[src/rtl/rca_seq_pkg.sv]
// Shared constants for the nibble-serial word adder.
// Holds the slice width and the controller state encoding.
package rca_seq_pkg;

  localparam int unsigned NIBBLE_W = 4;

  typedef enum logic [1:0] {
    ST_IDLE = 2'd0,
    ST_ADD  = 2'd1,
    ST_DONE = 2'd2
  } state_t;

endpackage

[src/rtl/rca_word_sequencer_if.sv]
// Requester-side start/done bus of the word adder.
// Carries operands in and the held result out.
interface rca_word_sequencer_if #(
  parameter int unsigned NIBBLES = 4
);
  import rca_seq_pkg::*;

  localparam int unsigned W = NIBBLE_W * NIBBLES;

  logic         start;
  logic [W-1:0] a;
  logic [W-1:0] b;
  logic         c_in;
  logic         busy;
  logic         done;
  logic [W-1:0] sum;
  logic         c_out;
  logic         ovf;

  modport master (
    output start, a, b, c_in,
    input  busy, done, sum, c_out, ovf
  );

  modport slave (
    input  start, a, b, c_in,
    output busy, done, sum, c_out, ovf
  );

endinterface

[src/rtl/rca.sv]
// Four-bit ripple-carry adder used as the shared slice datapath.
// Purely combinational; one full adder per bit.
module rca
  import rca_seq_pkg::*;
(
  input  logic [NIBBLE_W-1:0] a,
  input  logic [NIBBLE_W-1:0] b,
  input  logic                c_in,
  output logic [NIBBLE_W-1:0] sum,
  output logic                c_out
);

  logic [NIBBLE_W:0] carry;

  assign carry[0] = c_in;

  for (genvar i = 0; i < NIBBLE_W; i++) begin : g_fa
    assign sum[i]     = a[i] ^ b[i] ^ carry[i];
    assign carry[i+1] = (a[i] & b[i]) | (carry[i] & (a[i] ^ b[i]));
  end

  assign c_out = carry[NIBBLE_W];

endmodule

[src/rtl/rca_word_sequencer.sv]
// Word-width adder that walks one 4-bit rca across NIBBLES slices, LSB first,
// chaining the carry through a register between slices.
module rca_word_sequencer
  import rca_seq_pkg::*;
#(
  parameter int unsigned NIBBLES = 4
) (
  input  logic                  clk,
  input  logic                  rst,
  rca_word_sequencer_if.slave   bus
);

  localparam int unsigned W     = NIBBLE_W * NIBBLES;
  localparam int unsigned IDX_W = $clog2(NIBBLES);
  localparam logic [IDX_W-1:0] IDX_LAST = IDX_W'(NIBBLES - 1);

  state_t             state_q, state_d;
  logic [IDX_W-1:0]   idx_q, idx_d;
  logic               carry_q, carry_d;
  logic [W-1:0]       a_q, a_d;
  logic [W-1:0]       b_q, b_d;
  logic [W-1:0]       sum_q, sum_d;
  logic               c_out_q, c_out_d;
  logic               ovf_q, ovf_d;
  logic               done_q, done_d;
  logic               busy_q, busy_d;

  logic [NIBBLE_W-1:0] slice_a, slice_b, slice_sum;
  logic                slice_co;

  // Slice mux: current nibble of each latched operand
  assign slice_a = a_q[NIBBLE_W*int'(idx_q) +: NIBBLE_W];
  assign slice_b = b_q[NIBBLE_W*int'(idx_q) +: NIBBLE_W];

  rca u_rca (
    .a     (slice_a),
    .b     (slice_b),
    .c_in  (carry_q),
    .sum   (slice_sum),
    .c_out (slice_co)
  );

  always_comb begin
    state_d = state_q;
    idx_d   = idx_q;
    carry_d = carry_q;
    a_d     = a_q;
    b_d     = b_q;
    sum_d   = sum_q;
    c_out_d = c_out_q;
    ovf_d   = ovf_q;

    case (state_q)
      ST_IDLE: begin
        if (bus.start) begin
          a_d     = bus.a;
          b_d     = bus.b;
          carry_d = bus.c_in;
          idx_d   = '0;
          sum_d   = '0;
          state_d = ST_ADD;
        end
      end
      ST_ADD: begin
        sum_d[NIBBLE_W*int'(idx_q) +: NIBBLE_W] = slice_sum;
        carry_d = slice_co;
        idx_d   = idx_q + IDX_W'(1);
        if (idx_q == IDX_LAST) begin
          // Top slice: its sum MSB is the new word sign bit
          c_out_d = slice_co;
          ovf_d   = (a_q[W-1] == b_q[W-1]) && (slice_sum[NIBBLE_W-1] != a_q[W-1]);
          state_d = ST_DONE;
        end
      end
      ST_DONE: state_d = ST_IDLE;
      default: state_d = ST_IDLE;
    endcase

    busy_d = (state_d != ST_IDLE);
    done_d = (state_d == ST_DONE);
  end

  always_ff @(posedge clk or posedge rst) begin
    if (rst) begin
      state_q <= ST_IDLE;
      idx_q   <= '0;
      carry_q <= 1'b0;
      a_q     <= '0;
      b_q     <= '0;
      sum_q   <= '0;
      c_out_q <= 1'b0;
      ovf_q   <= 1'b0;
      done_q  <= 1'b0;
      busy_q  <= 1'b0;
    end else begin
      state_q <= state_d;
      idx_q   <= idx_d;
      carry_q <= carry_d;
      a_q     <= a_d;
      b_q     <= b_d;
      sum_q   <= sum_d;
      c_out_q <= c_out_d;
      ovf_q   <= ovf_d;
      done_q  <= done_d;
      busy_q  <= busy_d;
    end
  end

  assign bus.busy  = busy_q;
  assign bus.done  = done_q;
  assign bus.sum   = sum_q;
  assign bus.c_out = c_out_q;
  assign bus.ovf   = ovf_q;

endmodule

[src/flat_wrapper.sv]
// flat-port wrapper written by rule: the top's interface ports become plain ports
module rca_word_sequencer_flat import rca_seq_pkg::*;
#(
  parameter int unsigned NIBBLES = 4
)
  (clk, rst, bus_start, bus_a, bus_b, bus_c_in, bus_busy, bus_done, bus_sum, bus_c_out, bus_ovf);
  rca_word_sequencer_if #(.NIBBLES(NIBBLES)) bus_i ();
  input  logic clk;
  input  logic rst;
  input wire logic [$bits(bus_i.start)-1:0] bus_start;
  input wire logic [$bits(bus_i.a)-1:0] bus_a;
  input wire logic [$bits(bus_i.b)-1:0] bus_b;
  input wire logic [$bits(bus_i.c_in)-1:0] bus_c_in;
  output wire logic [$bits(bus_i.busy)-1:0] bus_busy;
  output wire logic [$bits(bus_i.done)-1:0] bus_done;
  output wire logic [$bits(bus_i.sum)-1:0] bus_sum;
  output wire logic [$bits(bus_i.c_out)-1:0] bus_c_out;
  output wire logic [$bits(bus_i.ovf)-1:0] bus_ovf;
  assign bus_i.start = bus_start;
  assign bus_i.a = bus_a;
  assign bus_i.b = bus_b;
  assign bus_i.c_in = bus_c_in;
  assign bus_busy = bus_i.busy;
  assign bus_done = bus_i.done;
  assign bus_sum = bus_i.sum;
  assign bus_c_out = bus_i.c_out;
  assign bus_ovf = bus_i.ovf;
  rca_word_sequencer #(.NIBBLES(NIBBLES)) u_core (.clk(clk), .rst(rst), .bus(bus_i));
endmodule
[config.mk]
export PLATFORM = asap7
export DESIGN_NAME = rca_word_sequencer_flat
export DESIGN_NICKNAME = d
export VERILOG_FILES = /design/src/rtl/rca_seq_pkg.sv /design/src/rtl/rca_word_sequencer_if.sv /design/src/rtl/rca.sv /design/src/rtl/rca_word_sequencer.sv /design/src/flat_wrapper.sv
export SDC_FILE = /design/constraint.sdc
export NUM_CORES = 1
export LEC_CHECK = 0
export ABC_AREA = 1
export ABC_CLOCK_PERIOD_IN_PS = 529
export BUFFER_PORTS_ARGS = -buffer_cell BUFx2_ASAP7_75t_R
export CELL_PAD_IN_SITES_DETAIL_PLACEMENT = 1
export CELL_PAD_IN_SITES_GLOBAL_PLACEMENT = 1
export CORE_UTILIZATION = 45
export CORNER = TC
export DETAILED_ROUTE_END_ITERATION = 10
export PLACE_DENSITY_LB_ADDON = 0.15
export SLEW_MARGIN = 20
export SYNTH_ARGS = -nofsm -noshare
export SYNTH_HDL_FRONTEND = slang
export SYNTH_SLANG_ARGS = --single-unit
[constraint.sdc]
# times in ps, capacitances in fF
create_clock -name clk -period 529 [get_ports clk]
set_input_delay 0 -clock clk [delete_from_list [all_inputs] [get_ports clk]]
set_output_delay 0 -clock clk [all_outputs]
set_load 2 [all_outputs]
==> flow_summary.json <==
{
  "tightest_slew_ps": 198,
  "finalClockSkew_ps": 5.85,
  "p_leak_nw": 41.8,
  "drc": 0,
  "finalSetupTns_ps": 0,
  "syn2layout_area_growth_pct": 38.3,
  "initialDrtViolationCount": 77,
  "reg2regPathDepth": 13,
  "ant_nets": 0,
  "required_ps": 568,
  "crit_fanout": 10,
  "num-nets-final": 563,
  "fillers": 765,
  "ioPinCount": 56,
  "crit_path_start_kind": "flop",
  "gr-total-overflow": 0,
  "synth_ff_type": "DFFASRHQNx1",
  "pwr-share-clk_pct": 5.5,
  "synth.distinct_cells": 27,
  "dieArea_um2": 144,
  "period_share_pct": 95.2,
  "layout_common_cells": "183 x BUFx2, 56 x DFFASRHQNx1, 56 x TIEHIx1",
  "yosys_warnings": 1,
  "antenna_cells": 0,
  "clkSlewWorstSetupHoldPaths_ps": 46,
  "path_buf_inv": 4,
  "wl_um": 1110,
  "async_flop_share_pct": 100,
  "place_congestion": 0.578,
  "slew_headroom_pct": 38.1,
  "crit_path_max_incr_delay_ps": 113,
  "internal_power_mw": 0.403,
  "status": "completed",
  "grt_max_degree": 69,
  "avgRoutedWirePerCell_um": 1.88,
  "clock_path_buffers": 2,
  "start_util_pct": 46.7,
  "clkLatencyLatePin_ps": 59,
  "end_kind": "flop",
  "synthCells": 288,
  "rows": 36,
  "layout_commonest_cell": "BUFx2",
  "hold_viol_final": 0,
  "r2r_slack_ps": 25,
  "first_pass_iters": 2,
  "hold_slack_ps": 2.40,
  "setup_viol": 0,
  "grt_pass1_vias": 3377,
  "cp.arrival_ps": 542,
  "max_freq_mhz": 1990,
  "irDropWorstVdd_uv": 4450,
  "drive_gt1_share_pct": 39.3,
  "post-route-min-period_ps": 504,
  "power_switching_mw": 0.431,
  "viasPerCell": 5.75,
  "ys_seq_area_share_pct": 47.1,
  "postLayoutCoreUtil_pct": 64.6,
  "drv_cap": 0,
  "worstSetupPathType": "flop to flop",
  "comb_power_share_pct": 63.2,
  "worstPathCellList": "INVx1 > NOR2x2 > AOI22x1 > NAND2x1 > FAx1 > INVx1 > FAx1 > INVx1 > FAx1 > INVx2 > NOR3x1 > NOR2x1 > OAI21x1",
  "cts_tree": "built",
  "slowest_stage": "DFFASRHQNx1",
  "netSwitchingFraction_pct": 51.7,
  "h-tree-depth": 2,
  "route.vias.total": 3412,
  "startpoint": "u_core.idx_q[1]$_DFFE_PP0P_",
  "sequentialPowerShare_pct": 31.3,
  "cp.depth": 13,
  "core_area_um2": 96.6,
  "hpwl_um": 621,
  "clock_sinks": 56,
  "die_height_um": 12.0,
  "worstSetupEndpoint": "u_core.bus.ovf$_DFFE_PP0P_",
  "root_buffer": "BUFx2",
  "maxSlewViolCount": 0,
  "port-buffer-count": 55,
  "critPathTopFamily": "adder cells",
  "numCtsBuffers": 5,
  "syn_area_um2": 45.1,
  "holdCritPathClass": "input pin to flop",
  "cts_resized": 0,
  "dieWidth_um": 12.0,
  "ys_seq_elements": 56,
  "r2r_end": "u_core.bus.ovf$_DFFE_PP0P_",
  "avgSynthCellArea_um2": 0.157,
  "grt_pass1_wl_um": 1670,
  "grt_usage_pct": 8.82,
  "power_density_mw_per_mm2": 13400,
  "r2r_start": "u_core.idx_q[1]$_DFFE_PP0P_",
  "rsz0062_at_grt": "false"
}
[cell families (layout without fill, tap and decap cells)]
family | count (synthesis) | count (layout) | share of synthesized area (%)
other cells | 1 | 56 | 0.0970
compound gates | 82 | 82 | 21.9
simple gates | 79 | 79 | 19.5
fa+ha+maj | 4 | 4 | 1.81
flops | 56 | 56 | 47.1
buf+inv | 66 | 244 | 9.63
[how the worst min path moves through the flow]
stage | cells past startpoint | endpoint | slack (ps) | startpoint
after CTS | 3 | u_core.a_q[8]$_DFFE_PP0P_ | -47 | bus_a[8]
after floorplan | 2 | u_core.carry_q$_DFFE_PP0P_ | 5 | bus_c_in
after detailed placement | 3 | u_core.a_q[2]$_DFFE_PP0P_ | 24 | bus_a[2]
after global routing | 6 | u_core.a_q[15]$_DFFE_PP0P_ | -0.4 | bus_a[15]
after global placement | 3 | u_core.a_q[9]$_DFFE_PP0P_ | 24 | bus_a[9]
final | 6 | u_core.b_q[9]$_DFFE_PP0P_ | 2 | bus_b[9]
[final cells by class]
cell class              instances  area [um^2]  area share (%)
flip-flops and latches         56         21.2            34.0
multi-input cells             165         19.5            31.2
repair buffers                186         14.2            22.8
inverters                      53         2.57            4.11
tie cells                      56         2.45            3.93
well taps                      72         2.10            3.37
clock buffers                   5        0.365           0.584
[power groups by stage]
stage	combinational (mW)	sequential (mW)	clock [mW]
2_1_floorplan	0.427	0.252	0
3_3_place_gp	0.454	0.268	0
3_5_place_dp	0.460	0.269	0
4_1_cts	0.499	0.264	0.0470
5_1_grt	0.556	0.265	0.0491
6_report	0.527	0.261	0.0458
[through the flow]
stage | setup WS, ps | power (mW) | instances | cell area (um^2)
after floorplan | 89.4 | 0.679 | 343 | 47.5
after global placement | 35.7 | 0.722 | 460 | 52.2
after detailed placement | 20.9 | 0.729 | 460 | 52.2
after CTS | 17.1 | 0.810 | 566 | 59.9
after global routing | 5.85 | 0.870 | 593 | 62.4
final | 25.5 | 0.834 | 593 | 62.4
[sequential cells by signal (all words and copies together), names as in the netlist]
name and flops:
u_core.a_q 16, u_core.b_q 16, u_core.bus.sum 16, u_core.idx_q 2
u_core.bus.busy 1, u_core.bus.c_out 1, u_core.bus.done 1, u_core.bus.ovf 1
u_core.carry_q 1, u_core.state_q 1
[metal layers]
metal / wire (um) / GRT usage, % / vias up
M3: 640 / 20.0 / 175
M7: 0 / 0 / -
M5: 33 / 2.83 / 0
M1: - / - / 1312
M6: 0 / 0 / 0
M2: 368 / 17.6 / 1894
M4: 70 / 2.23 / 31
[Yosys cell counts, types with 2 or more instances]
cell,n,area [um^2]
NAND2x1,13,1.14
INVx1,47,2.06
NOR2x1,38,3.32
FAx1,4,0.816
BUFx12f,3,0.787
BUFx6f,2,0.292
NOR3x1,2,0.321
AO21x1,2,0.175
NOR2x2,3,0.437
AOI211x1,2,0.350
AND2x2,2,0.175
DFFASRHQNx1,56,21.2
BUFx3,6,0.525
NAND3x1,18,2.89
AOI22x1,6,0.875
AOI21x1,39,4.55
INVx2,4,0.233
OAI21x1,31,3.62
OAI22x1,2,0.292
[tightest hold or removal path, delay by kind of cell]
| kind | cells | cell delay (ps) |
|---|---|---|
| and+or+nand+nor | 1 | 9 |
| buffers and inverters | 4 | 67 |
| AOI/OAI and AO/OA | 1 | 7 |
[repair_timing]
item	4_1_cts	5_1_grt
hold buffers	101	22
setup buffers	0	3
hold endpoints to repair	49	65
endpoints found under the setup margin	0	4
Note: power is estimated with default switching activity, not from simulation.
